This run uses the ASAP7 PDK with modified .lib files. The gates' delay, capacitance and power values were changed, so the results differ from those of the original ASAP7. The other PDK files (.lef, .gds, wire RC) are unchanged.

`src/rtl/mem_arb_pkg.sv`:
```
// mem_arb_pkg: shared constants, request record and address checker for mem_arbiter.
package mem_arb_pkg;

    localparam logic [1:0]  MEM_WIDTH_B          = 2'b01;
    localparam logic [1:0]  MEM_WIDTH_H          = 2'b10;
    localparam logic [1:0]  MEM_WIDTH_W          = 2'b11;
    localparam logic [31:0] BASE_ADDRESS_DEFAULT = 32'h0100_0000;

    localparam logic [0:0]  ST_IDLE = 1'b0;
    localparam logic [0:0]  ST_BUSY = 1'b1;

    localparam logic [0:0]  PORT_F  = 1'b0;
    localparam logic [0:0]  PORT_D  = 1'b1;

    typedef struct packed {
        logic [31:0] addr;
        logic [31:0] wdata;
        logic        write;
        logic [1:0]  width;
        logic        sgn;
        logic [0:0]  port;
        logic        err;
    } req_t;

    // Misaligned, below base, or running past limit (one past the last valid byte).
    // Width code 00 has no defined size and is rejected as well.
    function automatic logic access_err(input logic [31:0] addr, input logic [1:0] width,
                                        input logic [31:0] base, input logic [32:0] limit);
        logic [2:0]  size;
        logic        misalign;
        logic [32:0] end_addr;
        case (width)
            MEM_WIDTH_B: begin size = 3'd1; misalign = 1'b0;      end
            MEM_WIDTH_H: begin size = 3'd2; misalign = addr[0];   end
            MEM_WIDTH_W: begin size = 3'd4; misalign = |addr[1:0]; end
            default:     begin size = 3'd4; misalign = 1'b1;      end
        endcase
        end_addr = {1'b0, addr} + {30'd0, size};
        return misalign || (addr < base) || (end_addr > limit);
    endfunction

endpackage

```
`src/rtl/mem_arb_pick.sv`:
```
// mem_arb_pick: one-hot grant between fetch and data requesters.
// With RR_EN the port not granted last wins a tie; otherwise data always wins.
module mem_arb_pick
    import mem_arb_pkg::*;
#(
    parameter bit RR_EN = 1'b0
) (
    input  logic       if_valid_i,
    input  logic       d_valid_i,
    input  logic       last_d_i,
    output logic [1:0] grant_o
);

    logic d_wins;

    // data yields only on a tie when round-robin says it went last
    always_comb begin
        d_wins           = d_valid_i && !(RR_EN && if_valid_i && last_d_i);
        grant_o          = '0;
        grant_o[PORT_D]  = d_wins;
        grant_o[PORT_F]  = if_valid_i && !d_wins;
    end

endmodule

```
`src/rtl/mem_arbiter.sv`:
```
// mem_arbiter: fetch/data two-port arbiter onto one combinational memory.
// Every request occupies IDLE(accept) + BUSY(access); response pulses the cycle after BUSY.
// Optional macro MEM_ARBITER_ROUND_ROBIN_EN: alternate grants on ties instead of data priority.
module mem_arbiter
    import mem_arb_pkg::*;
#(
    parameter logic [31:0] BASE_ADDRESS = BASE_ADDRESS_DEFAULT,
    parameter int unsigned DEPTH        = 10**6
) (
    input  logic        clock,
    input  logic        reset,
    input  logic        if_req_valid,
    output logic        if_req_ready,
    input  logic [31:0] if_addr,
    output logic        if_rsp_valid,
    output logic [31:0] if_rsp_data,
    output logic        if_rsp_err,
    input  logic        d_req_valid,
    output logic        d_req_ready,
    input  logic [31:0] d_addr,
    input  logic [31:0] d_wdata,
    input  logic        d_write,
    input  logic [1:0]  d_width,
    input  logic        d_signed,
    output logic        d_rsp_valid,
    output logic [31:0] d_rsp_data,
    output logic        d_rsp_err,
    output logic [31:0] mem_address,
    output logic [31:0] mem_data_in,
    output logic        mem_read_write,
    output logic [1:0]  mem_width,
    output logic        mem_signed_read,
    input  logic [31:0] mem_data_out
);

    localparam logic [32:0] LIMIT = {1'b0, BASE_ADDRESS} + 33'(DEPTH);

    logic [0:0]  state_q, state_d;
    logic [1:0]  grant;
    logic        last_d, idle, busy, accept;
    req_t        req_q, req_d;
    logic        if_rsp_valid_q, d_rsp_valid_q, if_rsp_err_q, d_rsp_err_q;
    logic [31:0] if_rsp_data_q, d_rsp_data_q, rsp_data_d;

`ifdef MEM_ARBITER_ROUND_ROBIN_EN
    localparam bit RR_EN = 1'b1;
    logic last_d_q;
    // remember which port won the latest acceptance; reset leaves fetch as last
    always_ff @(posedge clock or posedge reset) begin
        if (reset)       last_d_q <= 1'b0;
        else if (accept) last_d_q <= grant[PORT_D];
    end
    assign last_d = last_d_q;
`else
    localparam bit RR_EN = 1'b0;
    assign last_d = 1'b0;
`endif

    mem_arb_pick #(.RR_EN(RR_EN)) u_pick (
        .if_valid_i (if_req_valid),
        .d_valid_i  (d_req_valid),
        .last_d_i   (last_d),
        .grant_o    (grant)
    );

    assign idle         = (state_q == ST_IDLE);
    assign busy         = (state_q == ST_BUSY);
    assign if_req_ready = !reset && idle && grant[PORT_F];
    assign d_req_ready  = !reset && idle && grant[PORT_D];
    assign accept       = if_req_ready || d_req_ready;

    // capture the granted port's request; fetch is always an unsigned word read
    always_comb begin
        req_d = '0;
        if (grant[PORT_D]) begin
            req_d.addr  = d_addr;
            req_d.wdata = d_wdata;
            req_d.write = d_write;
            req_d.width = d_width;
            req_d.sgn   = d_signed;
            req_d.port  = PORT_D;
        end else begin
            req_d.addr  = if_addr;
            req_d.width = MEM_WIDTH_W;
            req_d.port  = PORT_F;
        end
        req_d.err = access_err(req_d.addr, req_d.width, BASE_ADDRESS, LIMIT);
    end

    // IDLE -> BUSY on acceptance, BUSY always lasts a single cycle
    always_comb begin
        state_d = state_q;
        if (busy)        state_d = ST_IDLE;
        else if (accept) state_d = ST_BUSY;
    end

    // state and latched request
    always_ff @(posedge clock or posedge reset) begin
        if (reset) begin
            state_q <= ST_IDLE;
            req_q   <= '0;
        end else begin
            state_q <= state_d;
            if (accept) req_q <= req_d;
        end
    end

    assign rsp_data_d = (req_q.err || req_q.write) ? '0 : mem_data_out;

    // response pulse and held data/err for the port that owned the BUSY cycle
    always_ff @(posedge clock or posedge reset) begin
        if (reset) begin
            if_rsp_valid_q <= 1'b0;
            d_rsp_valid_q  <= 1'b0;
            if_rsp_err_q   <= 1'b0;
            d_rsp_err_q    <= 1'b0;
            if_rsp_data_q  <= '0;
            d_rsp_data_q   <= '0;
        end else begin
            if_rsp_valid_q <= busy && (req_q.port == PORT_F);
            d_rsp_valid_q  <= busy && (req_q.port == PORT_D);
            if (busy && req_q.port == PORT_F) begin
                if_rsp_data_q <= rsp_data_d;
                if_rsp_err_q  <= req_q.err;
            end
            if (busy && req_q.port == PORT_D) begin
                d_rsp_data_q <= rsp_data_d;
                d_rsp_err_q  <= req_q.err;
            end
        end
    end

    assign if_rsp_valid = if_rsp_valid_q;
    assign if_rsp_data  = if_rsp_data_q;
    assign if_rsp_err   = if_rsp_err_q;
    assign d_rsp_valid  = d_rsp_valid_q;
    assign d_rsp_data   = d_rsp_data_q;
    assign d_rsp_err    = d_rsp_err_q;

    // memory sees the request only in BUSY; a faulting store never drives a write
    always_comb begin
        mem_address     = BASE_ADDRESS;
        mem_data_in     = '0;
        mem_read_write  = 1'b1;
        mem_width       = MEM_WIDTH_W;
        mem_signed_read = 1'b0;
        if (busy) begin
            mem_address     = req_q.addr;
            mem_data_in     = req_q.wdata;
            mem_read_write  = !(req_q.write && !req_q.err);
            mem_width       = req_q.width;
            mem_signed_read = req_q.sgn;
        end
    end

endmodule

```
`config.mk`:
```
export PLATFORM = asap7
export DESIGN_NAME = mem_arbiter
export DESIGN_NICKNAME = d
export VERILOG_FILES = /design/src/rtl/mem_arb_pkg.sv /design/src/rtl/mem_arb_pick.sv /design/src/rtl/mem_arbiter.sv
export SDC_FILE = /design/constraint.sdc
export NUM_CORES = 1
export LEC_CHECK = 0
export ABC_AREA = 1
export BUFFER_PORTS_ARGS = -buffer_cell BUFx2_ASAP7_75t_R
export CAP_MARGIN = 15
export CORE_UTILIZATION = 48
export CORNER = TC
export DETAILED_ROUTE_END_ITERATION = 7
export MAX_ROUTING_LAYER = M5
export PLACE_DENSITY_LB_ADDON = 0.2
export SYNTH_ARGS = -nofsm -noshare
export SYNTH_HDL_FRONTEND = slang
export SYNTH_SLANG_ARGS = --single-unit
export TC_NLDM_LIB_FILES = /design/modified/asap7sc7p5t_AO_RVT_TT_nldm_211120.lib /design/modified/asap7sc7p5t_INVBUF_RVT_TT_nldm_220122.lib /design/modified/asap7sc7p5t_OA_RVT_TT_nldm_211120.lib /design/modified/asap7sc7p5t_SIMPLE_RVT_TT_nldm_211120.lib /design/modified/asap7sc7p5t_SEQ_RVT_TT_nldm_220123.lib
```
`constraint.sdc`:
```
# times in ps, capacitances in fF
create_clock -name clock -period 728 [get_ports clock]
set_input_delay 36.4 -clock clock [delete_from_list [all_inputs] [get_ports clock]]
set_output_delay 36.4 -clock clock [all_outputs]
set_load 5 [all_outputs]
```
`asap7_excerpts/config.mk`:
```
# From asap7/config.mk (excerpt)
# The design's config.mk overrides what is set with ?=.
export DONT_USE_CELLS          = *x1p*_ASAP7* *xp*_ASAP7*
export DONT_USE_CELLS          += SDF* ICG*
export IO_PLACER_H             ?= M4
export IO_PLACER_V             ?= M5
export PLACE_DENSITY ?= 0.60
export MIN_ROUTING_LAYER       ?= M2
export MIN_CLK_ROUTING_LAYER   ?= M4
export MAX_ROUTING_LAYER       ?= M7
```
`asap7_excerpts/tech.lef`:
```
# From asap7/lef/asap7_tech_1x_201209.lef (excerpt)
LAYER M1
  TYPE ROUTING ;
  DIRECTION VERTICAL ;
  PITCH 0.036 ;
  WIDTH 0.018 ;
END M1
LAYER M2
  TYPE ROUTING ;
  DIRECTION HORIZONTAL ;
  WIDTH 0.018 ;
  PITCH 0.045 0.036 ;
END M2
LAYER M3
  TYPE ROUTING ;
  DIRECTION VERTICAL ;
  PITCH 0.036 ;
  WIDTH 0.018 ;
END M3
LAYER M4
  TYPE ROUTING ;
  DIRECTION HORIZONTAL ;
  PITCH 0.048 ;
  WIDTH 0.024 ;
END M4
LAYER M5
  TYPE ROUTING ;
  DIRECTION VERTICAL ;
  PITCH 0.048 ;
  WIDTH 0.024 ;
END M5
LAYER M6
  TYPE ROUTING ;
  DIRECTION HORIZONTAL ;
  PITCH 0.064 ;
  WIDTH 0.032 ;
END M6
LAYER M7
  TYPE ROUTING ;
  DIRECTION VERTICAL ;
  PITCH 0.064 ;
  WIDTH 0.032 ;
  TYPE ROUTING ;
  DIRECTION VERTICAL ;
END M7
# From asap7/lef/asap7sc7p5t_28_R_1x_220121a.lef (excerpt)
SITE asap7sc7p5t
  CLASS CORE ;
  SIZE 0.054 BY 0.270 ;
END asap7sc7p5t
```
`asap7_excerpts/setRC.tcl`:
```
# From asap7/setRC.tcl (excerpt)
# kohm/um and fF/um, for estimates until the routed wires are extracted.
set_layer_rc -layer M2 -resistance 4.62311E-02 -capacitance 1.84542E-01
set_layer_rc -layer M3 -resistance 3.63251E-02 -capacitance 1.53955E-01
set_layer_rc -layer M4 -resistance 2.03083E-02 -capacitance 1.89434E-01
set_layer_rc -layer M5 -resistance 1.93005E-02 -capacitance 1.71593E-01
set_layer_rc -layer M6 -resistance 1.18619E-02 -capacitance 1.76146E-01
set_layer_rc -layer M7 -resistance 1.25311E-02 -capacitance 1.47030E-01
set_wire_rc -signal -resistance 3.23151E-02 -capacitance 1.73323E-01
set_wire_rc -clock -resistance 5.13971E-02 -capacitance 1.44549E-01
```
`asap7_excerpts/modified/cells.lib`:
```
/* modified .lib: these are not the original PDK's values */
/* Excerpt of the modified library that the flow read. Cells: for some kinds of gate, the type with
   the most instances after synthesis of run 1. Some cells of the worst setup path after layout of
   run 1 are included. Delay tables are given for some arcs of that path, cut to the rows and
   columns near its slews and loads. Where several tables fit an arc's edges, the slowest sets its
   delay; tables that set no delay on this path are left out. Further tables are examples, with
   their first few index points only. Units and nominal conditions, the same in each file, are given
   once. Everything else is left out. */
/* /design/modified/asap7sc7p5t_AO_RVT_TT_nldm_211120.lib (modified) */
library (asap7sc7p5t_AO_RVT_TT_nldm_211120) {
  delay_model : table_lookup;
  capacitive_load_unit (1,ff);
  leakage_power_unit : "1pW";
  time_unit : "1ps";
  voltage_unit : "1V";
  nom_voltage : 0.7;
  lu_table_template (delay_template_7x7_x1) {
    variable_1 : input_net_transition;
    variable_2 : total_output_net_capacitance;
  }
  power_lut_template (power_template_7x7_x1) {
    variable_1 : input_transition_time;
    variable_2 : total_output_net_capacitance;
  }
  cell (AO21x1_ASAP7_75t_R) {
    area : 0.08748;
    leakage_power () {
      value : 98.2797;
    }
    pin (Y) {
      direction : output;
      function : "(A1 * A2) + (B)";
      timing () {
        related_pin : "B";
        timing_sense : positive_unate;
        timing_type : combinational;
        when : "(!A1 * A2)";
        cell_rise (delay_template_7x7_x1) {
          index_1 ("10, 20, 40, 80");
          index_2 ("0.72, 1.44, 2.88");
          values ( \
            "13.9631, 16.7448, 22.0118", \
            "16.6347, 19.4248, 24.7026", \
            "20.3666, 23.201, 28.5356", \
            "25.4345, 28.3394, 33.6393" \
          );
        }
      }
      internal_power () {
        related_pin : "B";
        when : "(!A1 * !A2)";
        rise_power (power_template_7x7_x1) {
          index_1 ("5, 10, 20");
          index_2 ("0.72, 1.44, 2.88");
          values ( \
            "0.134426, 0.139818, 0.144232", \
            "0.128893, 0.13398, 0.138557", \
            "0.123472, 0.127759, 0.133535" \
          );
        }
      }
    }
    pin (A1) {
      direction : input;
      capacitance : 0.600507;
      rise_capacitance : 0.600507;
      fall_capacitance : 0.591277;
    }
    pin (A2) {
      direction : input;
      capacitance : 0.615622;
      rise_capacitance : 0.615622;
      fall_capacitance : 0.615179;
    }
    pin (B) {
      direction : input;
      capacitance : 0.616396;
      rise_capacitance : 0.609671;
      fall_capacitance : 0.616396;
    }
  }
}
/* /design/modified/asap7sc7p5t_INVBUF_RVT_TT_nldm_220122.lib (modified) */
library (asap7sc7p5t_INVBUF_RVT_TT_nldm_211120) {
  lu_table_template (delay_template_7x7_x1) {
    variable_1 : input_net_transition;
    variable_2 : total_output_net_capacitance;
  }
  cell (BUFx2_ASAP7_75t_R) {
    area : 0.0729;
    leakage_power () {
      value : 129.605;
    }
    pin (Y) {
      direction : output;
      function : "A";
    }
    pin (A) {
      direction : input;
      capacitance : 0.598392;
      rise_capacitance : 0.598392;
      fall_capacitance : 0.598338;
    }
  }
  cell (BUFx3_ASAP7_75t_R) {
    area : 0.08748;
    pin (Y) {
      direction : output;
      function : "A";
      timing () {
        related_pin : "A";
        timing_sense : positive_unate;
        timing_type : combinational;
        cell_fall (delay_template_7x7_x1) {
          index_1 ("80, 160");
          index_2 ("11.52, 23.04");
          values ( \
            "52.8356, 66.1595", \
            "66.1419, 79.6752" \
          );
        }
      }
    }
    pin (A) {
      direction : input;
      capacitance : 0.705141;
      rise_capacitance : 0.705141;
      fall_capacitance : 0.705114;
    }
  }
  cell (INVx1_ASAP7_75t_R) {
    area : 0.04374;
    leakage_power () {
      value : 69.576;
    }
    pin (Y) {
      direction : output;
      function : "!A";
      timing () {
        related_pin : "A";
        timing_sense : negative_unate;
        timing_type : combinational;
        cell_fall (delay_template_7x7_x1) {
          index_1 ("40, 80, 160");
          index_2 ("11.52, 23.04");
          values ( \
            "53.1185, 89.8223", \
            "67.3558, 104.106", \
            "91.2079, 133.146" \
          );
        }
      }
    }
    pin (A) {
      direction : input;
      capacitance : 0.60133;
      rise_capacitance : 0.60133;
      fall_capacitance : 0.601058;
    }
  }
}
/* /design/modified/asap7sc7p5t_OA_RVT_TT_nldm_211120.lib (modified) */
library (asap7sc7p5t_OA_RVT_TT_nldm_211120) {
  lu_table_template (delay_template_7x7_x1) {
    variable_1 : input_net_transition;
    variable_2 : total_output_net_capacitance;
  }
  cell (OA21x2_ASAP7_75t_R) {
    area : 0.10206;
    leakage_power () {
      value : 149.37;
    }
    pin (Y) {
      direction : output;
      function : "(A1 * B) + (A2 * B)";
      timing () {
        related_pin : "A1";
        timing_sense : positive_unate;
        timing_type : combinational;
        cell_rise (delay_template_7x7_x1) {
          index_1 ("5, 10");
          index_2 ("1.44, 2.88");
          values ( \
            "22.5073, 26.4426", \
            "24.1302, 28.0628" \
          );
        }
      }
    }
    pin (A1) {
      direction : input;
      capacitance : 0.721089;
      rise_capacitance : 0.711288;
      fall_capacitance : 0.721089;
    }
    pin (A2) {
      direction : input;
      capacitance : 0.760358;
      rise_capacitance : 0.759101;
      fall_capacitance : 0.760358;
    }
    pin (B) {
      direction : input;
      capacitance : 0.74445;
      rise_capacitance : 0.74445;
      fall_capacitance : 0.734644;
    }
  }
}
/* /design/modified/asap7sc7p5t_SIMPLE_RVT_TT_nldm_211120.lib (modified) */
library (asap7sc7p5t_SIMPLE_RVT_TT_nldm_211120) {
  lu_table_template (delay_template_7x7_x1) {
    variable_1 : input_net_transition;
    variable_2 : total_output_net_capacitance;
  }
  power_lut_template (power_template_7x7_x1) {
    variable_1 : input_transition_time;
    variable_2 : total_output_net_capacitance;
  }
  cell (AND2x2_ASAP7_75t_R) {
    area : 0.08748;
    pin (Y) {
      direction : output;
      function : "(A * B)";
      timing () {
        related_pin : "B";
        timing_sense : positive_unate;
        timing_type : combinational;
        cell_rise (delay_template_7x7_x1) {
          index_1 ("40, 80, 160");
          index_2 ("23.04, 46.08");
          values ( \
            "57.6287, 93.2482", \
            "63.1437, 98.7901", \
            "70.2705, 106.148" \
          );
        }
      }
    }
    pin (A) {
      direction : input;
      capacitance : 0.594491;
      rise_capacitance : 0.594491;
      fall_capacitance : 0.578227;
    }
    pin (B) {
      direction : input;
      capacitance : 0.647376;
      rise_capacitance : 0.647011;
      fall_capacitance : 0.647376;
    }
  }
  cell (AND3x1_ASAP7_75t_R) {
    area : 0.08748;
    leakage_power () {
      value : 111.844;
    }
    pin (Y) {
      direction : output;
      function : "(A * B * C)";
    }
    pin (A) {
      direction : input;
      capacitance : 0.725399;
      rise_capacitance : 0.724595;
      fall_capacitance : 0.725399;
    }
    pin (B) {
      direction : input;
      capacitance : 0.680208;
      rise_capacitance : 0.680208;
      fall_capacitance : 0.665554;
    }
    pin (C) {
      direction : input;
      capacitance : 0.679317;
      rise_capacitance : 0.679317;
      fall_capacitance : 0.663311;
    }
  }
  cell (FAx1_ASAP7_75t_R) {
    area : 0.20412;
    leakage_power () {
      value : 193.092;
    }
    pin (CON) {
      direction : output;
      function : "(!A * !B) + (!A * !CI) + (!B * !CI)";
      timing () {
        related_pin : "A";
        timing_sense : negative_unate;
        timing_type : combinational;
        cell_rise (delay_template_7x7_x1) {
          index_1 ("5, 10");
          index_2 ("0.72, 1.44");
          values ( \
            "17.4864, 22.6159", \
            "18.9429, 24.1214" \
          );
        }
      }
    }
    pin (SN) {
      direction : output;
      function : "(A * B * !CI) + (A * !B * CI) + (!A * B * CI) + (!A * !B * !CI)";
    }
    pin (A) {
      direction : input;
      capacitance : 2.15581;
      rise_capacitance : 2.15148;
      fall_capacitance : 2.15581;
    }
    pin (B) {
      direction : input;
      capacitance : 2.35612;
      rise_capacitance : 2.35511;
      fall_capacitance : 2.35612;
    }
    pin (CI) {
      direction : input;
      capacitance : 1.76346;
      rise_capacitance : 1.76091;
      fall_capacitance : 1.76346;
    }
  }
  cell (NAND2x1_ASAP7_75t_R) {
    area : 0.08748;
    leakage_power () {
      value : 62.9525;
    }
    pin (Y) {
      direction : output;
      function : "(!A) + (!B)";
      timing () {
        related_pin : "A";
        timing_sense : negative_unate;
        timing_type : combinational;
        cell_rise (delay_template_7x7_x1) {
          index_1 ("5, 10");
          index_2 ("0.72, 1.44");
          values ( \
            "13.9053, 17.8773", \
            "16.2039, 20.3064" \
          );
        }
      }
    }
    pin (A) {
      direction : input;
      capacitance : 0.910968;
      rise_capacitance : 0.910968;
      fall_capacitance : 0.877653;
    }
    pin (B) {
      direction : input;
      capacitance : 0.911105;
      rise_capacitance : 0.909736;
      fall_capacitance : 0.911105;
    }
  }
  cell (NOR2x1_ASAP7_75t_R) {
    area : 0.08748;
    leakage_power () {
      value : 74.6771;
    }
    pin (Y) {
      direction : output;
      function : "(!A * !B)";
      timing () {
        related_pin : "B";
        timing_sense : negative_unate;
        timing_type : combinational;
        cell_rise (delay_template_7x7_x1) {
          index_1 ("20, 40, 80");
          index_2 ("0.72, 1.44, 2.88");
          values ( \
            "12.2779, 15.8252, 21.623", \
            "15.6756, 20.4139, 27.8606", \
            "19.9003, 26.358, 36.3008" \
          );
        }
      }
      internal_power () {
        related_pin : "B";
        rise_power (power_template_7x7_x1) {
          index_1 ("5, 10, 20");
          index_2 ("0.72, 1.44");
          values ( \
            "0.244047, 0.24883", \
            "0.23631, 0.243669", \
            "0.230997, 0.234919" \
          );
        }
      }
    }
    pin (A) {
      direction : input;
      capacitance : 1.2517;
      rise_capacitance : 1.20468;
      fall_capacitance : 1.2517;
    }
    pin (B) {
      direction : input;
      capacitance : 1.27147;
      rise_capacitance : 1.27147;
      fall_capacitance : 1.26839;
    }
  }
  cell (OR2x2_ASAP7_75t_R) {
    area : 0.08748;
    leakage_power () {
      value : 211.762;
    }
    pin (Y) {
      direction : output;
      function : "(A) + (B)";
      timing () {
        related_pin : "A";
        timing_sense : positive_unate;
        timing_type : combinational;
        cell_rise (delay_template_7x7_x1) {
          index_1 ("5, 10, 20");
          index_2 ("1.44, 2.88");
          values ( \
            "17.3818, 20.5512", \
            "19.0391, 22.2236", \
            "22.2026, 25.3459" \
          );
        }
      }
    }
    pin (A) {
      direction : input;
      capacitance : 0.587792;
      rise_capacitance : 0.574731;
      fall_capacitance : 0.587792;
    }
    pin (B) {
      direction : input;
      capacitance : 0.604086;
      rise_capacitance : 0.604086;
      fall_capacitance : 0.602688;
    }
  }
  cell (TIEHIx1_ASAP7_75t_R) {
    area : 0.04374;
    leakage_power () {
      value : 0.911906;
    }
    pin (H) {
      direction : output;
      function : "1";
    }
  }
  cell (XOR2x2_ASAP7_75t_R) {
    area : 0.16038;
    leakage_power () {
      value : 248.867;
    }
    pin (Y) {
      direction : output;
      function : "(A * !B) + (!A * B)";
      timing () {
        related_pin : "A";
        timing_sense : positive_unate;
        timing_type : combinational;
        when : "!B";
        cell_rise (delay_template_7x7_x1) {
          index_1 ("5, 10, 20");
          index_2 ("1.44, 2.88");
          values ( \
            "19.7097, 23.0524", \
            "20.7419, 24.0823", \
            "22.6557, 25.9805" \
          );
        }
      }
    }
    pin (A) {
      direction : input;
      capacitance : 1.24313;
      rise_capacitance : 1.13285;
      fall_capacitance : 1.24313;
    }
    pin (B) {
      direction : input;
      capacitance : 1.31224;
      rise_capacitance : 1.31224;
      fall_capacitance : 1.30185;
    }
  }
}
/* /design/modified/asap7sc7p5t_SEQ_RVT_TT_nldm_220123.lib (modified) */
library (asap7sc7p5t_SEQ_RVT_TT_nldm_220123) {
  lu_table_template (delay_template_7x7) {
    variable_1 : input_net_transition;
    variable_2 : total_output_net_capacitance;
  }
  power_lut_template (passive_power_template_7x1) {
    variable_1 : input_transition_time;
  }
  cell (DFFASRHQNx1_ASAP7_75t_R) {
    area : 0.37908;
    leakage_power () {
      value : 372.236;
    }
    pin (QN) {
      direction : output;
      function : "IQN";
      timing () {
        related_pin : "CLK";
        timing_sense : non_unate;
        timing_type : rising_edge;
        cell_fall (delay_template_7x7) {
          index_1 ("10, 20, 40");
          index_2 ("1.44, 2.88");
          values ( \
            "65.8437, 75.8399", \
            "69.5386, 79.5368", \
            "75.7701, 85.7713" \
          );
        }
      }
    }
    pin (CLK) {
      direction : input;
      capacitance : 0.523076;
      rise_capacitance : 0.523076;
      fall_capacitance : 0.521038;
      internal_power () {
        when : "(!D * !RESETN * !SETN * !QN)";
        rise_power (passive_power_template_7x1) {
          index_1 ("5, 10");
          values ( \
            "0.293715, 0.290519" \
          );
        }
      }
    }
    pin (D) {
      direction : input;
      capacitance : 0.634697;
      rise_capacitance : 0.634697;
      fall_capacitance : 0.631393;
    }
    pin (RESETN) {
      direction : input;
      capacitance : 0.835963;
      rise_capacitance : 0.835963;
      fall_capacitance : 0.833176;
    }
    pin (SETN) {
      direction : input;
      capacitance : 1.21978;
      rise_capacitance : 1.21728;
      fall_capacitance : 1.21978;
    }
    ff (IQN,IQNN) {
      clear : "!SETN";
      clocked_on : "CLK";
      next_state : "!D";
      preset : "!RESETN";
    }
  }
}
```
(results with the modified .lib)
* Word level (Yosys, flattened, before mapping)
Cells that the tools add are included.
Word-level totals: logic and storage cells 53, bits in registers 139, input bits 136
Operators by class: eq/ne operators 3, $lt $le $gt $ge 2, reduce and logical (&&, ||, !) cells 16, bitwise gates (word level) 2, multiplexer cells 15, add/sub/neg operators 1
Operators by type and width (number):
- 32-bit two-way mux | 4
- 32-bit by 3-bit adder with 33-bit output | 1
- 33-bit by 25-bit > comparator with 1-bit output (second input constant) | 1
- 33-bit two-way mux | 1
- 32-bit by 25-bit less-than comparator with 1-bit output (second input constant) | 1
- 1-bit logical AND | 7
- 1-bit two-way mux | 6
- 3-bit one-hot mux with 2 select lines | 1
- 2-bit equality test (second input constant) | 2
- 1-bit zero test | 4
- 1-bit logical OR | 4
- 2-bit two-way mux | 2
- 1-bit one-hot mux with 3 select lines | 1
- 2-bit by 1-bit equality test with 1-bit output (second input constant) | 1
- 1-bit inverter | 2
- 2-bit OR reduction | 1

* Depth between registers and ports, before layout
Gate-level depths: netlist of run 1.
word-level depth 6, depth in mapped cells 18, mapped depth without buffers 16

* Cells and area by module
A second synthesis of run 1 with hierarchy kept.
Second synthesis, totals: cells, all modules 869, area total of the unflattened synthesis 115.124 µm²
Modules (own cells, without submodules):
- mem_arbiter | cells each 866, area an instance 114.847 µm², seq. area each 52.692 µm², instances 1
- mem_arb_pick | cells each 3, area an instance 0.277 µm², seq. area each 0.000 µm², instances 1

* Worst setup path after synthesis of run 1
OpenSTA, ideal clock, no wires.
path kind input port to flip-flop, from input port reset, to register req_q[57] (netlist name), data required time 718.6 ps, data arrival time 766.3 ps, stages on the path 7, path buffers 1, slack -47.8 ps, cell sequence INVx1 AND3x1 NOR2x1 INVx1 BUFx2 NOR2x1 AO21x1
Between the ends: cells in the longest elaborated chain, start to end 4, elaborated cells between the ends (all ways) 5, classes of those cells 5 x reduce/logical
RTL lines:
- start: declaration | line mem_arbiter.sv:11 | input logic reset,
- 1-bit zero test (no source line) (*)
- 1-bit logical AND (*) | line mem_arbiter.sv:68, mem_arbiter.sv:69
- 1-bit logical AND (on tied branches) | line mem_arbiter.sv:68, mem_arbiter.sv:69
- 1-bit logical OR (*) | line mem_arbiter.sv:70 | assign accept = if_req_ready || d_req_ready;
- end signal: assignment | line mem_arbiter.sv:104 | if (accept) req_q <= req_d;
- end: declaration | line mem_arbiter.sv:41 | req_t req_q, req_d;
Every way passes the cells marked *; elsewhere a longest branch is shown, timed or not. A chain may end at the register's enable or synchronous reset.

* Worst setup path after layout of run 1
from register state_q, in the netlist busy, to register if_rsp_err_q, in the netlist if_rsp_err
Between the ends: cells in the longest elaborated chain, start to end 1
RTL lines:
- start: declaration | line mem_arbiter.sv:38 | logic [0:0] state_q, state_d;
- start signal: assignment | line mem_arbiter.sv:103 | state_q <= state_d;
- 1-bit logical AND | line mem_arbiter.sv:122 | if (busy && req_q.port == PORT_F) begin
- end signal: assignment | line mem_arbiter.sv:124 | if_rsp_err_q <= req_q.err;
- end: declaration | line mem_arbiter.sv:42 | logic if_rsp_valid_q, d_rsp_valid_q, if_rsp_err_q, d_rsp_err_q;
No other way between the ends.

* Cells and area after synthesis of run 1, for the excerpt's cell types
Instances and area:
- INVx1 | number 150, area 6.561 µm²
- DFFASRHQNx1 | number 139, area 52.692 µm²
- AO21x1 | number 113, area 9.885 µm²
- NOR2x1 | number 112, area 9.798 µm²
- AND3x1 | number 103, area 9.010 µm²
- AND2x2 | number 60, area 5.249 µm²
- NAND2x1 | number 56, area 4.899 µm²
- BUFx2 | number 41, area 2.989 µm²
- XOR2x2 | number 11, area 1.764 µm²
- OA21x2 | number 5, area 0.510 µm²
- BUFx3 | number 2, area 0.175 µm²
- OR2x2 | number 2, area 0.175 µm²
- FAx1 | number 1, area 0.204 µm²
- TIEHIx1 | number 1, area 0.044 µm²
- types not in the excerpt (20) | number 112, area 14.522 µm²
- total | number 908, area 118.477 µm²

* Cell delays on the worst setup path of the routed design of run 1
Loads are pin plus wire capacitance. Wire resistance can move a delay away from a plain table lookup.
Launch: path kind flip-flop to flip-flop, launch clock arrival 93.1 ps
Arc by arc:
- DFFASRHQNx1 | timing arc CLK -> QN, transitions rise -> fall, input wire delay 0.0 ps, slew at the input 17.6 ps, fanout 2, load 2.10 fF, arc delay 73.2 ps, arrival at the output 166.2 ps
- BUFx6f | timing arc A -> Y, transitions fall -> fall, input wire delay 0.1 ps, slew at the input 36.4 ps, fanout 44, load 60.86 fF, arc delay 51.2 ps, arrival at the output 217.5 ps
- INVx1 | timing arc A -> Y, transitions fall -> rise, input wire delay 21.0 ps, slew at the input 109.0 ps, fanout 5, load 4.83 fF, arc delay 55.3 ps, arrival at the output 293.7 ps
- AND2x2 | timing arc B -> Y, transitions rise -> rise, input wire delay 0.2 ps, slew at the input 69.5 ps, fanout 34, load 30.92 fF, arc delay 67.9 ps, arrival at the output 361.8 ps
- INVx1 | timing arc A -> Y, transitions rise -> fall, input wire delay 12.3 ps, slew at the input 124.7 ps, fanout 14, load 11.79 fF, arc delay 80.8 ps, arrival at the output 455.0 ps
- BUFx3 | timing arc A -> Y, transitions fall -> fall, input wire delay 0.5 ps, slew at the input 104.3 ps, fanout 21, load 18.44 fF, arc delay 62.1 ps, arrival at the output 517.6 ps
- NOR2x1 | timing arc B -> Y, transitions fall -> rise, input wire delay 4.7 ps, slew at the input 56.8 ps, fanout 1, load 0.83 fF, arc delay 18.3 ps, arrival at the output 540.6 ps
- AO21x1 | timing arc B -> Y, transitions rise -> rise, input wire delay 0.1 ps, slew at the input 22.2 ps, fanout 1, load 0.75 fF, arc delay 17.1 ps, arrival at the output 557.8 ps
At the end point: data arrival time 557.9 ps, data required time 799.2 ps, slack 241.3 ps

(results with the modified .lib)
==> impl_results.html, run 1 <==
<table>
<tr><th>Metric</th><th>Value</th></tr>
<tr><th colspan="2">Outcome</th></tr>
<tr><td>Status</td><td>finished clean</td></tr>
<tr><th colspan="2">Worst setup path</th></tr>
<tr><td>Crit path cell chain</td><td>BUFx6f &gt; INVx1 &gt; AND2x2 &gt; INVx1 &gt; BUFx3 &gt; NOR2x1 &gt; AO21x1</td></tr>
<tr><td>Kind of start point of the critical path</td><td>register</td></tr>
<tr><td>Kind of cell with the highest combined delay on the critical path</td><td>buffers and inverters</td></tr>
<tr><td>Critical path data required time</td><td>799 ps</td></tr>
<tr><td>Slowest library cell on the worst path</td><td>INVx1_ASAP7_75t_R</td></tr>
<tr><td>Crit end category</td><td>register</td></tr>
<tr><td>Maximum fanout encountered on the critical timing path</td><td>44</td></tr>
<tr><td>Setup Crit Path Kind</td><td>reg2reg</td></tr>
<tr><td>Crit-path most repeated cell</td><td>INVx1_ASAP7_75t_R</td></tr>
<tr><td>Worst path max stage delay</td><td>between 80 and 90 ps</td></tr>
<tr><td>Arr. time, crit path</td><td>around 560 ps</td></tr>
<tr><td>Number of buffers and inverters on the critical path</td><td>4</td></tr>
<tr><td>Setup slack of the most critical reg-to-reg path</td><td>241 ps</td></tr>
<tr><th colspan="2">Placement</th></tr>
<tr><td>Count of buffers inserted at the top-level ports</td><td>273</td></tr>
<tr><td>Placed wire-length estimate</td><td>2160 um</td></tr>
<tr><td>Final GP Congestion</td><td>0.640</td></tr>
<tr><td>Pre-CTS worst setup slack</td><td>241 ps</td></tr>
<tr><th colspan="2">Timing</th></tr>
<tr><td>Slew Limit Headroom</td><td>15.8%</td></tr>
<tr><td>Portion of the clock cycle consumed by the worst path in the final layout</td><td>66.9%</td></tr>
<tr><td>Largest clock skew in the final design</td><td>just over 6 ps</td></tr>
<tr><td>Fin crit period</td><td>487 ps</td></tr>
<tr><td>Hold violation count in the final report</td><td>0</td></tr>
<tr><td>Number of pins exceeding their max-slew limit in the final report</td><td>0</td></tr>
<tr><td>Final setup violating endpoints</td><td>0</td></tr>
<tr><td>Unrepaired setup endpoints after global routing</td><td>false</td></tr>
<tr><td>Setup_tns</td><td>0 ps</td></tr>
<tr><td>Maximum achievable frequency</td><td>just over 2 GHz</td></tr>
<tr><td>Final WS setup</td><td>241 ps</td></tr>
<tr><td>Transition time of the tightest slew-check pin</td><td>between 200 and 300 ps</td></tr>
<tr><th colspan="2">Routing</th></tr>
<tr><td>Wirelength per Cell</td><td>1.91 um</td></tr>
<tr><td>Vias per cell</td><td>about 6.3</td></tr>
<tr><td>Routed wire length</td><td>3090 um</td></tr>
<tr><td>Number of DRC markers in iteration 0</td><td>178</td></tr>
<tr><td>Final routed DRC violation total</td><td>0</td></tr>
<tr><td>Antenna-violating nets left</td><td>0</td></tr>
<tr><td>Via count</td><td>between 10000 and 15000</td></tr>
<tr><td>Number of detailed-routing iterations run before antenna repair</td><td>4</td></tr>
<tr><th colspan="2">Global route</th></tr>
<tr><td>Pin count of the biggest net entering global routing</td><td>79</td></tr>
<tr><td>Global route overflow</td><td>0</td></tr>
<tr><td>First-pass GRT wire length</td><td>4940 um</td></tr>
<tr><td>Via count of the first global-routing pass</td><td>9794</td></tr>
<tr><td>Global router's overall resource usage</td><td>between 10% and 20%</td></tr>
<tr><th colspan="2">Pwr</th></tr>
<tr><td>Standby leakage power</td><td>127 nW</td></tr>
<tr><td>Power density cells</td><td>between 4000 and 5000 nW/um2</td></tr>
<tr><td>Maximum resistive drop on vdd</td><td>just over 2000 uV</td></tr>
<tr><th colspan="2">Layout</th></tr>
<tr><td>Final core area utilization</td><td>between 60% and 70%</td></tr>
<tr><td>ANT cells</td><td>0</td></tr>
<tr><td>Synth-to-layout area growth</td><td>38.9%</td></tr>
<tr><td>Layout net count</td><td>1629</td></tr>
<tr><td>Most frequent standard cell in the layout excluding fill and tap cells</td><td>BUFx2_ASAP7_75t_R</td></tr>
<tr><td>Ratio of cells with drive above 1 in the final layout</td><td>approximately 40%</td></tr>
<tr><td>Most frequent cells in the layout</td><td>BUFx2_ASAP7_75t_R (468), INVx1_ASAP7_75t_R (148), DFFASRHQNx1_ASAP7_75t_R (139), TIEHIx1_ASAP7_75t_R (139), AO21x1_ASAP7_75t_R (113)</td></tr>
<tr><th colspan="2">CTS</th></tr>
<tr><td>Maximum number of buffers from clock root to sink</td><td>2</td></tr>
<tr><td>TritonCTS sink count</td><td>approximately 140</td></tr>
<tr><td>CTS clk-pin slew, worst paths</td><td>roughly 18 ps</td></tr>
<tr><td>Worst-skew pair later-pin latency</td><td>93 ps</td></tr>
<tr><td>TritonCTS Buffers</td><td>17</td></tr>
<tr><td>CTS tree</td><td>done</td></tr>
<tr><td>Number of H-tree levels</td><td>4</td></tr>
<tr><td>Post-cts gate resize count</td><td>0</td></tr>
<tr><td>Clock Tree Root</td><td>BUFx4_ASAP7_75t_R</td></tr>
<tr><td>Post-CTS setup repair buffer count</td><td>0</td></tr>
<tr><th colspan="2">Synthesis</th></tr>
<tr><td>Share of synthesized area occupied by flip-flops and latches</td><td>between 40% and 50%</td></tr>
<tr><td>Post-Syn Instances</td><td>908</td></tr>
<tr><td>Post-synthesis cell type count</td><td>34</td></tr>
<tr><td>Mapped Area</td><td>118 um2</td></tr>
<tr><td>Post-Synthesis Mean Instance Area</td><td>roughly 0.13 um2</td></tr>
<tr><td>Register bit total from synthesis</td><td>139</td></tr>
<tr><td>Number of warnings reported in the yosys synthesis log</td><td>1</td></tr>
<tr><th colspan="2">Floorplan</th></tr>
<tr><td>Full die area</td><td>approximately 310 um2</td></tr>
<tr><td>Starting Density</td><td>about half</td></tr>
<tr><td>Core box area</td><td>~240 um2</td></tr>
<tr><td>Floorplan die height</td><td>approximately 18 um</td></tr>
<tr><td>Horiz. Die Dim</td><td>17.7 um</td></tr>
<tr><td>Standard-cell row count</td><td>57</td></tr>
<tr><td>Count of pins on the block boundary</td><td>274</td></tr>
<tr><th colspan="2">Min path</th></tr>
<tr><td>Hold Crit Class</td><td>in2reg</td></tr>
<tr><th colspan="2">Run</th></tr>
<tr><td>Maximum capacitance violations</td><td>0</td></tr>
</table>
## layer usage
| layer | wire [um] | share of wire, % | GRT usage (%) |
|---|---|---|---|
| M2 | 1080 | 35 | 26.2 |
| M3 | 1540 | 50 | 25.1 |
| M4 | 324 | 10 | 3.52 |
| M5 | 146 | 4.7 | 3.62 |
| M6 | 0 | 0 | - |
| M7 | 0 | 0 | - |
## Yosys cell counts (all sizes together)
library cell / number / area (um2)
INV: 152 / 6.72
DFFASRHQN: 139 / 52.7
NOR2: 114 / 10.1
AO21: 113 / 9.89
AND3: 105 / 9.21
AND2: 60 / 5.25
NAND2: 59 / 5.34
BUF: 49 / 4.16
AO22: 34 / 4.46
AOI21: 19 / 2.22
AND4: 14 / 1.43
XOR2: 13 / 2.11
AOI22: 11 / 1.60
OA21: 5 / 0.510
XNOR2: 5 / 0.802
OAI21: 4 / 0.467
AND5: 2 / 0.233
OR2: 2 / 0.175
OR3: 2 / 0.175
AO31: 1 / 0.233
AOI211: 1 / 0.175
FA: 1 / 0.204
MAJ: 1 / 0.131
NAND3: 1 / 0.160
TIEHI: 1 / 0.0437
## state kept, by name (all words and copies together) (netlist names)
register,flops
req_q,70
d_rsp_data,32
if_rsp_data,32
busy,1
d_rsp_err,1
d_rsp_valid,1
if_rsp_err,1
if_rsp_valid,1
## worst paths after layout
path,start,to,depth (start not counted)
max in group asynchronous,reset,if_rsp_data[23]$_DFFE_PP0P_,6
min reg2reg,req_q[4]$_DFFE_PP0P_,req_q[4]$_DFFE_PP0P_,1
min in group asynchronous,reset,req_q[16]$_DFFE_PP0P_,5
min,d_addr[3],req_q[41]$_DFFE_PP0P_,4
max reg2reg,busy$_DFF_PP0_,if_rsp_err$_DFFE_PP0P_,7
max,busy$_DFF_PP0_,if_rsp_err$_DFFE_PP0P_,7
## through the flow
step | instances | cell area (um2) | power, W | hold slack, ps
final | 1617 | 165 | 0.000731 | 1.70
after global routing | 1617 | 165 | 0.000749 | 0.263
after CTS | 1615 | 164 | 0.000731 | 0.101
after detailed placement | 1392 | 145 | 0.000399 | 60.3
after global placement | 1392 | 145 | 0.000398 | 59.9
after floorplan | 1046 | 125 | 0.000356 | 42.6
## cell type report
| cell class | count | area (um2) |
|---|---|---|
| Fill cell | 1302 | 76.5 |
| Multi-Input combinational cell | 567 | 54.9 |
| Sequential cell | 139 | 52.7 |
| Timing Repair Buffer | 476 | 35.0 |
| Inverter | 152 | 6.78 |
| Tie cell | 139 | 6.08 |
| Clock buffer | 19 | 4.01 |
| Tap cell | 114 | 3.32 |
| Clock inverter | 11 | 1.76 |
## timing repair
item / CTS / global route
setup endpoints to repair: 0 / 0
hold buffers: 193 / 2
endpoints found under the hold margin: 176 / 3
## where the power goes
part	leakage, nW	switching (W)	internal [W]
Sequential	27.7	0.0000196	0.000197
Clock	7.66	0.000110	0.000191
Combinational	91.2	0.000108	0.000106
## logic make-up after synthesis
logic type	count (synthesis)	synth area share, %
AND/OR/NAND/NOR	359	27.1
buffers and inverters	201	9.18
AO/OA/AOI/OAI	188	16.5
flip-flops	139	44.5
XOR/XNOR	18	2.46
adder cells (fa/ha/maj)	2	0.283
other	1	0.0369
## worst min-delay path, cell delays in order
cell,delay (ps)
BUFx2_ASAP7_75t_R,16
AND2x2_ASAP7_75t_R,14
AO21x1_ASAP7_75t_R,24
AO21x1_ASAP7_75t_R,22
No activity file was read; power rests on OpenSTA's default activity.
==> run 2: changes to the inputs <==
--- a/config.mk
+++ b/config.mk
@@ -8,7 +8,7 @@
 export ABC_AREA = 1
 export BUFFER_PORTS_ARGS = -buffer_cell BUFx2_ASAP7_75t_R
 export CAP_MARGIN = 15
-export CORE_UTILIZATION = 48
+export CORE_UTILIZATION = 54
 export CORNER = TC
 export DETAILED_ROUTE_END_ITERATION = 7
 export MAX_ROUTING_LAYER = M5
==> constraint.sdc (replaced) <==
# times in ps, capacitances in fF
create_clock -name clock -period 476 [get_ports clock]
set_input_delay 23.8 -clock clock [delete_from_list [all_inputs] [get_ports clock]]
set_output_delay 23.8 -clock clock [all_outputs]
set_load 5 [all_outputs]
(results with the modified .lib)
==> run 2 against run 1 <==
Compared with the run above: flip-flop and latch count is the same; critical path depth shrank 4; design area grew 7.1%; non-clock buffer count grew 142; final cell count grew 8.5%; sequential share of layout area shrank 2.1 points; register-to-register slack lost 90 ps; via count grew 9.5%; count of clock-buffer cells in the layout grew 4; combinational power grew 67%; clock power grew 73%; sequential power grew 53%; largest power group unchanged; highest routed layer unchanged.
==> impl_results.html, run 2 (synthesized netlist as in run 1, its figures left out) <==
<table>
<tr><th>Metric</th><th>Value</th></tr>
<tr><th colspan="2">Timing</th></tr>
<tr><td>Fin crit period</td><td>~430 ps</td></tr>
<tr><td>Largest clock skew in the final design</td><td>7.37 ps (was 6.05 ps)</td></tr>
<tr><td>Setup_tns</td><td>0 ps (unchanged)</td></tr>
<tr><td>Final setup violating endpoints</td><td>0 (unchanged)</td></tr>
<tr><td>Hold violation count in the final report</td><td>0 (unchanged)</td></tr>
<tr><td>Transition time of the tightest slew-check pin</td><td>242 ps (was 269 ps)</td></tr>
<tr><td>Maximum achievable frequency</td><td>2.33 GHz</td></tr>
<tr><td>Portion of the clock cycle consumed by the worst path in the final layout</td><td>90.0%</td></tr>
<tr><td>Unrepaired setup endpoints after global routing</td><td>false (unchanged)</td></tr>
<tr><td>Slew Limit Headroom</td><td>24.4% (was 15.8%)</td></tr>
<tr><td>Tightest hold margin</td><td>1.69 ps (was 1.70 ps)</td></tr>
<tr><td>Number of pins exceeding their max-slew limit in the final report</td><td>0 (unchanged)</td></tr>
<tr><td>Final WS setup</td><td>47.4 ps (was 241 ps)</td></tr>
<tr><th colspan="2">Worst setup path</th></tr>
<tr><td>Worst setup startpoint</td><td>busy$_DFF_PP0_ (unchanged)</td></tr>
<tr><td>Maximum fanout encountered on the critical timing path</td><td>47 (was 44)</td></tr>
<tr><td>Arr. time, crit path</td><td>405 ps (was 558 ps)</td></tr>
<tr><td>Logic depth of the worst path, buffers included</td><td>3 (was 7)</td></tr>
<tr><td>Worst path max stage delay</td><td>110 ps (was 81 ps)</td></tr>
<tr><td>Setup Crit Path Kind</td><td>reg2out (was reg2reg)</td></tr>
<tr><td>Critical path data required time</td><td>452 ps (was 799 ps)</td></tr>
<tr><td>Kind of start point of the critical path</td><td>register (unchanged)</td></tr>
<tr><td>Start of the worst register-to-register path</td><td>busy$_DFF_PP0_ (unchanged)</td></tr>
<tr><td>Crit path cell chain</td><td>BUFx3 &gt; NOR2x1 &gt; BUFx2 (was BUFx6f &gt; INVx1 &gt; AND2x2 &gt; INVx1 &gt; BUFx3 &gt; NOR2x1 &gt; AO21x1)</td></tr>
<tr><td>Slowest library cell on the worst path</td><td>BUFx3_ASAP7_75t_R (was INVx1_ASAP7_75t_R)</td></tr>
<tr><td>Number of buffers and inverters on the critical path</td><td>2 (was 4)</td></tr>
<tr><td>Depth of the worst register-to-register path</td><td>5 (was 7)</td></tr>
<tr><td>Kind of cell with the highest combined delay on the critical path</td><td>buffers and inverters (unchanged)</td></tr>
<tr><td>Crit end category</td><td>output pin (was register)</td></tr>
<tr><th colspan="2">Global route</th></tr>
<tr><td>Pin count of the biggest net entering global routing</td><td>81 (was 79)</td></tr>
<tr><td>Global router's overall resource usage</td><td>18.9% (was 15.6%)</td></tr>
<tr><td>Via count of the first global-routing pass</td><td>10596 (was 9794)</td></tr>
<tr><td>Global route overflow</td><td>0 (unchanged)</td></tr>
<tr><td>First-pass GRT wire length</td><td>5310 um (was 4940 um)</td></tr>
<tr><th colspan="2">Layout</th></tr>
<tr><td>ANT cells</td><td>0 (unchanged)</td></tr>
<tr><td>Synth-to-layout area growth</td><td>48.7% (was 38.9%)</td></tr>
<tr><td>Ratio of cells with drive above 1 in the final layout</td><td>45.3% (was 40.1%)</td></tr>
<tr><td>Fillers</td><td>923 (was 1302)</td></tr>
<tr><td>Most frequent standard cell in the layout excluding fill and tap cells</td><td>BUFx2_ASAP7_75t_R (unchanged)</td></tr>
<tr><td>Final cell count without fillers</td><td>1755 (was 1617)</td></tr>
<tr><td>Largest Register</td><td>req_q (unchanged)</td></tr>
<tr><td>Layout net count</td><td>1771 (was 1629)</td></tr>
<tr><td>Most frequent cells in the layout</td><td>BUFx2_ASAP7_75t_R (606), INVx1_ASAP7_75t_R (148), DFFASRHQNx1_ASAP7_75t_R (139), TIEHIx1_ASAP7_75t_R (139), AO21x1_ASAP7_75t_R (113) (was BUFx2_ASAP7_75t_R (468), INVx1_ASAP7_75t_R (148), DFFASRHQNx1_ASAP7_75t_R (139), TIEHIx1_ASAP7_75t_R (139), AO21x1_ASAP7_75t_R (113))</td></tr>
<tr><td>Number of flip-flops in the largest register</td><td>70 (unchanged)</td></tr>
<tr><th colspan="2">CTS</th></tr>
<tr><td>CTS tree</td><td>done (unchanged)</td></tr>
<tr><td>Maximum number of buffers from clock root to sink</td><td>2 (unchanged)</td></tr>
<tr><td>TritonCTS Buffers</td><td>17 (unchanged)</td></tr>
<tr><td>Worst-skew pair later-pin latency</td><td>95 ps (was 93 ps)</td></tr>
<tr><td>Post-CTS setup repair buffer count</td><td>0 (unchanged)</td></tr>
<tr><td>TritonCTS sink count</td><td>139 (unchanged)</td></tr>
<tr><td>Number of H-tree levels</td><td>4 (unchanged)</td></tr>
<tr><td>Clock Tree Root</td><td>BUFx4_ASAP7_75t_R (unchanged)</td></tr>
<tr><td>CTS clk-pin slew, worst paths</td><td>19 ps (was 18 ps)</td></tr>
<tr><th colspan="2">Floorplan</th></tr>
<tr><td>Standard-cell row count</td><td>54 (was 57)</td></tr>
<tr><td>Horiz. Die Dim</td><td>16.8 um (was 17.7 um)</td></tr>
<tr><td>Core box area</td><td>215 um2 (was 241 um2)</td></tr>
<tr><td>Floorplan die height</td><td>16.8 um (was 17.7 um)</td></tr>
<tr><td>Count of pins on the block boundary</td><td>274 (unchanged)</td></tr>
<tr><td>Full die area</td><td>283 um2 (was 314 um2)</td></tr>
<tr><td>Starting Density</td><td>55.1% (was 49.2%)</td></tr>
<tr><th colspan="2">Placement</th></tr>
<tr><td>Pre-CTS worst setup slack</td><td>47.9 ps (was 241 ps)</td></tr>
<tr><td>Final GP Congestion</td><td>0.643 (was 0.640)</td></tr>
<tr><td>Count of buffers inserted at the top-level ports</td><td>273 (unchanged)</td></tr>
<tr><td>Post-placement cell count</td><td>1392 (unchanged)</td></tr>
<tr><td>Placed wire-length estimate</td><td>2140 um (was 2160 um)</td></tr>
<tr><th colspan="2">Pwr</th></tr>
<tr><td>Standby leakage power</td><td>139 nW (was 127 nW)</td></tr>
<tr><td>Power density cells</td><td>6880 nW/um2 (was 4450 nW/um2)</td></tr>
<tr><td>Maximum resistive drop on vdd</td><td>3460 uV (was 2020 uV)</td></tr>
<tr><th colspan="2">Min path</th></tr>
<tr><td>Hold Crit Class</td><td>in2reg (unchanged)</td></tr>
<tr><td>Worst min-delay path startpoint</td><td>if_addr[13] (was d_addr[3])</td></tr>
<tr><td>Hold path depth</td><td>4 (unchanged)</td></tr>
<tr><th colspan="2">Routing</th></tr>
<tr><td>Vias per cell</td><td>6.41 (was 6.35)</td></tr>
<tr><td>Final routed DRC violation total</td><td>0 (unchanged)</td></tr>
<tr><td>Routed wire length</td><td>3460 um (was 3090 um)</td></tr>
<tr><td>Number of detailed-routing iterations run before antenna repair</td><td>4 (unchanged)</td></tr>
<tr><td>Antenna-violating nets left</td><td>0 (unchanged)</td></tr>
<tr><td>Via count</td><td>11241 (was 10262)</td></tr>
<tr><td>Number of DRC markers in iteration 0</td><td>234 (was 178)</td></tr>
<tr><td>Wirelength per Cell</td><td>1.97 um (was 1.91 um)</td></tr>
<tr><th colspan="2">Run</th></tr>
<tr><td>Maximum capacitance violations</td><td>0 (unchanged)</td></tr>
<tr><th colspan="2">Outcome</th></tr>
<tr><td>Status</td><td>finished clean (unchanged)</td></tr>
</table>
-- run 2: worst min-delay path, stage by stage --
cell and delay, ps:
BUFx2_ASAP7_75t_R 16, NAND2x1_ASAP7_75t_R 21, NAND2x1_ASAP7_75t_R 28, AO21x1_ASAP7_75t_R 25
-- run 2: per-layer routing --
metal  routed length [um]  GRT usage, %  part of all wire (%)  vias up
M4                    466          4.38                    13      183
M5                    171          4.45                   4.9        0
M7                      0             -                     0        -
M1                      -             -                     -     4219
M6                      0             -                     0        0
M3                   1770          30.7                    51     1036
M2                   1050          31.5                    30     5803
-- run 2: stage by stage --
| stage | cell area [um2] | total power (W) | utilization [%] |
|---|---|---|---|
| after floorplan | 125 | 0.000544 | - |
| after global routing | 176 | 0.00124 | 82.0 |
| after CTS | 173 | 0.00120 | 80.5 |
| after detailed placement | 145 | 0.000613 | 67.4 |
| after global placement | 145 | 0.000611 | 67.4 |
| final | 176 | 0.00121 | 82.0 |
-- run 2: worst paths after layout --
check | endpoint | slack [ps]
max | mem_address[2] | 47
min | req_q[51]$_DFFE_PP0P_ | 2
max reg2reg | if_rsp_data[17]$_DFFE_PP0P_ | 152
min reg2reg | req_q[4]$_DFFE_PP0P_ | 68
max in group asynchronous | d_rsp_data[24]$_DFFE_PP0P_ | 401
min in group asynchronous | req_q[10]$_DFFE_PP0P_ | 6
-- run 2: final cells by class --
class / instances / area, um2 / share of cell area, %
flip-flops and latches: 139 / 52.7 / 29.9
clock inverters: 9 / 2.33 / 1.32
clock buffers: 23 / 4.80 / 2.72
well taps: 108 / 3.15 / 1.79
inverters: 152 / 6.78 / 3.85
repair buffers: 618 / 45.5 / 25.8
tie cells: 139 / 6.08 / 3.45
multi-input cells: 567 / 54.9 / 31.1
-- run 2: report_power, final --
group	internal [W]	switching [W]	total, W
registers	0.000301	0.0000312	0.000332
clock network	0.000344	0.000178	0.000522
logic	0.000184	0.000173	0.000357
-- run 2: timing repair --
item,in CTS,in global routing
gates resized for setup,0,0
hold endpoints to repair,154,36
hold buffers,287,44
==> run 3: changes to the inputs <==
--- a/config.mk
+++ b/config.mk
@@ -6,13 +6,14 @@
 export NUM_CORES = 1
 export LEC_CHECK = 0
 export ABC_AREA = 1
+export ABC_CLOCK_PERIOD_IN_PS = 476
 export BUFFER_PORTS_ARGS = -buffer_cell BUFx2_ASAP7_75t_R
 export CAP_MARGIN = 15
 export CORE_UTILIZATION = 54
 export CORNER = TC
 export DETAILED_ROUTE_END_ITERATION = 7
 export MAX_ROUTING_LAYER = M5
-export PLACE_DENSITY_LB_ADDON = 0.2
+export PLACE_DENSITY = 0.83
 export SYNTH_ARGS = -nofsm -noshare
 export SYNTH_HDL_FRONTEND = slang
 export SYNTH_SLANG_ARGS = --single-unit
(results with the modified .lib)
==> run 3 against run 2 <==
Compared with the run above: clock power decreased by 7.9%; count of clock-buffer cells in the layout decreased by 2; worst setup slack improved by 54 ps; sequential power about the same; final cell count decreased by 0.68%; largest cell class unchanged.
==> impl_results.html, run 3 (synthesized netlist as in run 1, its figures left out) <==
<table>
<tr><th>Metric</th><th>Value</th></tr>
<tr><th colspan="2">Floorplan</th></tr>
<tr><td>Horiz. Die Dim</td><td>16.8 um (unchanged)</td></tr>
<tr><td>Floorplan die height</td><td>16.8 um (unchanged)</td></tr>
<tr><td>Full die area</td><td>283 um2 (unchanged)</td></tr>
<tr><td>Count of pins on the block boundary</td><td>274 (unchanged)</td></tr>
<tr><td>Starting Density</td><td>55.1% (unchanged)</td></tr>
<tr><td>Standard-cell row count</td><td>54 (unchanged)</td></tr>
<tr><td>Core box area</td><td>215 um2 (unchanged)</td></tr>
<tr><th colspan="2">Worst setup path</th></tr>
<tr><td>Setup Crit Path Kind</td><td>reg2out (unchanged)</td></tr>
<tr><td>Setup slack of the most critical reg-to-reg path</td><td>107 ps (was 152 ps)</td></tr>
<tr><td>Worst path max stage delay</td><td>100 ps (was 110 ps)</td></tr>
<tr><td>Depth of the worst register-to-register path</td><td>6 (was 5)</td></tr>
<tr><td>Arr. time, crit path</td><td>351 ps (was 405 ps)</td></tr>
<tr><td>Kind of start point of the critical path</td><td>register (unchanged)</td></tr>
<tr><td>Maximum fanout encountered on the critical timing path</td><td>24 (was 47)</td></tr>
<tr><td>Slowest library cell on the worst path</td><td>DFFASRHQNx1_ASAP7_75t_R (was BUFx3_ASAP7_75t_R)</td></tr>
<tr><td>Crit path cell chain</td><td>BUFx3 &gt; NOR2x1 &gt; BUFx2 (unchanged)</td></tr>
<tr><td>Crit end category</td><td>output pin (unchanged)</td></tr>
<tr><td>Critical path data required time</td><td>452 ps (about the same)</td></tr>
<tr><th colspan="2">Timing</th></tr>
<tr><td>Final setup violating endpoints</td><td>0 (unchanged)</td></tr>
<tr><td>Transition time of the tightest slew-check pin</td><td>216 ps (was 242 ps)</td></tr>
<tr><td>Setup_tns</td><td>0 ps (unchanged)</td></tr>
<tr><td>Largest clock skew in the final design</td><td>5.65 ps (was 7.37 ps)</td></tr>
<tr><td>Number of pins exceeding their max-slew limit in the final report</td><td>0 (unchanged)</td></tr>
<tr><td>Portion of the clock cycle consumed by the worst path in the final layout</td><td>78.7% (was 90.0%)</td></tr>
<tr><td>Hold violation count in the final report</td><td>0 (unchanged)</td></tr>
<tr><td>Fin crit period</td><td>375 ps (was 429 ps)</td></tr>
<tr><td>Slew Limit Headroom</td><td>32.5% (was 24.4%)</td></tr>
<tr><td>Unrepaired setup endpoints after global routing</td><td>false (unchanged)</td></tr>
<tr><td>Maximum achievable frequency</td><td>2.67 GHz (was 2.33 GHz)</td></tr>
<tr><th colspan="2">Global route</th></tr>
<tr><td>Global-route M3 utilization</td><td>32.8% (was 30.7%)</td></tr>
<tr><td>M4 track demand over resource in global routing</td><td>3.88% (was 4.38%)</td></tr>
<tr><td>Global route overflow</td><td>0 (unchanged)</td></tr>
<tr><td>Global router's overall resource usage</td><td>19.5% (was 18.9%)</td></tr>
<tr><td>Via count of the first global-routing pass</td><td>10635 (was 10596)</td></tr>
<tr><td>First-pass GRT wire length</td><td>5460 um (was 5310 um)</td></tr>
<tr><td>Most crowded layer after global routing</td><td>M3 (was M2)</td></tr>
<tr><td>M2 layer usage reported by global route</td><td>31.3% (was 31.5%)</td></tr>
<tr><td>Pin count of the biggest net entering global routing</td><td>103 (was 81)</td></tr>
<tr><th colspan="2">CTS</th></tr>
<tr><td>TritonCTS sink count</td><td>139 (unchanged)</td></tr>
<tr><td>Worst-skew pair later-pin latency</td><td>93 ps (was 95 ps)</td></tr>
<tr><td>Maximum number of buffers from clock root to sink</td><td>2 (unchanged)</td></tr>
<tr><td>CTS clk-pin slew, worst paths</td><td>18 ps (was 19 ps)</td></tr>
<tr><td>TritonCTS Buffers</td><td>17 (unchanged)</td></tr>
<tr><td>Number of H-tree levels</td><td>4 (unchanged)</td></tr>
<tr><td>Clock Tree Root</td><td>BUFx4_ASAP7_75t_R (unchanged)</td></tr>
<tr><td>Post-CTS setup repair buffer count</td><td>0 (unchanged)</td></tr>
<tr><td>CTS tree</td><td>done (unchanged)</td></tr>
<tr><th colspan="2">Placement</th></tr>
<tr><td>Final GP Congestion</td><td>0.640 (was 0.643)</td></tr>
<tr><td>Placed wire-length estimate</td><td>2150 um (was 2140 um)</td></tr>
<tr><td>Post-DP Area</td><td>145 um2 (about the same)</td></tr>
<tr><td>Count of buffers inserted at the top-level ports</td><td>273 (unchanged)</td></tr>
<tr><th colspan="2">Pwr</th></tr>
<tr><td>Power density cells</td><td>6690 nW/um2 (was 6880 nW/um2)</td></tr>
<tr><td>Standby leakage power</td><td>138 nW (was 139 nW)</td></tr>
<tr><td>Maximum resistive drop on vdd</td><td>2900 uV (was 3460 uV)</td></tr>
<tr><th colspan="2">Layout</th></tr>
<tr><td>Layout net count</td><td>1759 (was 1771)</td></tr>
<tr><td>ANT cells</td><td>0 (unchanged)</td></tr>
<tr><td>Most frequent cells in the layout</td><td>BUFx2_ASAP7_75t_R (595), INVx1_ASAP7_75t_R (148), DFFASRHQNx1_ASAP7_75t_R (139), TIEHIx1_ASAP7_75t_R (139), AO21x1_ASAP7_75t_R (113) (was BUFx2_ASAP7_75t_R (606), INVx1_ASAP7_75t_R (148), DFFASRHQNx1_ASAP7_75t_R (139), TIEHIx1_ASAP7_75t_R (139), AO21x1_ASAP7_75t_R (113))</td></tr>
<tr><td>Number of flip-flops in the largest register</td><td>70 (unchanged)</td></tr>
<tr><td>Synth-to-layout area growth</td><td>47.8% (was 48.7%)</td></tr>
<tr><td>Final core area utilization</td><td>81.4% (was 82.0%)</td></tr>
<tr><td>Ratio of cells with drive above 1 in the final layout</td><td>44.9% (was 45.3%)</td></tr>
<tr><td>Fillers</td><td>838 (was 923)</td></tr>
<tr><td>Largest Register</td><td>req_q (unchanged)</td></tr>
<tr><td>Most frequent standard cell in the layout excluding fill and tap cells</td><td>BUFx2_ASAP7_75t_R (unchanged)</td></tr>
<tr><td>Post-route cell area</td><td>175 um2 (was 176 um2)</td></tr>
<tr><th colspan="2">Routing</th></tr>
<tr><td>Vias per cell</td><td>6.59 (was 6.41)</td></tr>
<tr><td>Via count</td><td>11481 (was 11241)</td></tr>
<tr><td>Routed wire length</td><td>3630 um (was 3460 um)</td></tr>
<tr><td>Antenna-violating nets left</td><td>0 (unchanged)</td></tr>
<tr><td>Number of DRC markers in iteration 0</td><td>271 (was 234)</td></tr>
<tr><td>Wirelength per Cell</td><td>2.08 um (was 1.97 um)</td></tr>
<tr><td>Number of detailed-routing iterations run before antenna repair</td><td>4 (unchanged)</td></tr>
<tr><td>Final routed DRC violation total</td><td>0 (unchanged)</td></tr>
<tr><th colspan="2">Run</th></tr>
<tr><td>Maximum capacitance violations</td><td>0 (unchanged)</td></tr>
<tr><th colspan="2">Outcome</th></tr>
<tr><td>Status</td><td>finished clean (unchanged)</td></tr>
<tr><th colspan="2">Min path</th></tr>
<tr><td>Hold Crit Class</td><td>in2reg (unchanged)</td></tr>
<tr><td>Hold path depth</td><td>4 (unchanged)</td></tr>
</table>
## run 3: final timing paths
path / from / end
min: if_addr[14] / req_q[52]$_DFFE_PP0P_
max in group asynchronous: reset / req_q[62]$_DFFE_PP0P_
max reg2reg: busy$_DFF_PP0_ / if_rsp_err$_DFFE_PP0P_
min in group asynchronous: reset / req_q[1]$_DFFE_PP0P_
min reg2reg: req_q[3]$_DFFE_PP0P_ / req_q[3]$_DFFE_PP0P_
max: busy$_DFF_PP0_ / mem_address[10]
## run 3: what timing repair did
item,4_1_cts,5_1_grt
endpoints found under the hold margin,169,29
hold buffers,285,36
resized for setup,0,0
## run 3: area by class of cell
| class | count | area, um2 | area share [%] |
|---|---|---|---|
| clock inverters | 11 | 2.71 | 1.55 |
| clock buffers | 21 | 4.20 | 2.40 |
| multi-input cells | 567 | 54.9 | 31.3 |
| inverters | 152 | 6.78 | 3.87 |
| flip-flops and latches | 139 | 52.7 | 30.1 |
| repair buffers | 606 | 44.6 | 25.5 |
| tie cells | 139 | 6.08 | 3.47 |
| well taps | 108 | 3.15 | 1.80 |
## run 3: metrics by stage
stage | hold WS [ps] | setup slack, ps | cells | power [W]
after CTS | -8.18 | 108 | 1707 | 0.00115
after global routing | 0.141 | 95.9 | 1743 | 0.00119
after global placement | 47.4 | 63.6 | 1390 | 0.000611
after floorplan | 30.0 | 65.4 | 1046 | 0.000544
after detailed placement | 47.7 | 56.4 | 1390 | 0.000612
final | 0.495 | 101 | 1743 | 0.00117
## run 3: per-layer routing
layer / up-vias / wire length [um]
M2: 5949 / 1040
M1: 4196 / -
M3: 1131 / 1890
M7: - / 0
M6: 0 / 0
M5: 0 / 207
M4: 205 / 487
## run 3: where the power goes
| group | leakage [nW] | switching, W | total [W] | internal, W |
|---|---|---|---|---|
| clock network | 8.16 | 0.000177 | 0.000481 | 0.000304 |
| logic | 102 | 0.000175 | 0.000356 | 0.000182 |
| registers | 27.7 | 0.0000314 | 0.000333 | 0.000301 |
## run 3: critical path, delay by kind of cell, from the launching register on
kind	cells	cell delay, ps
flops	1	100
buf+inv	2	114
simple gates	1	32
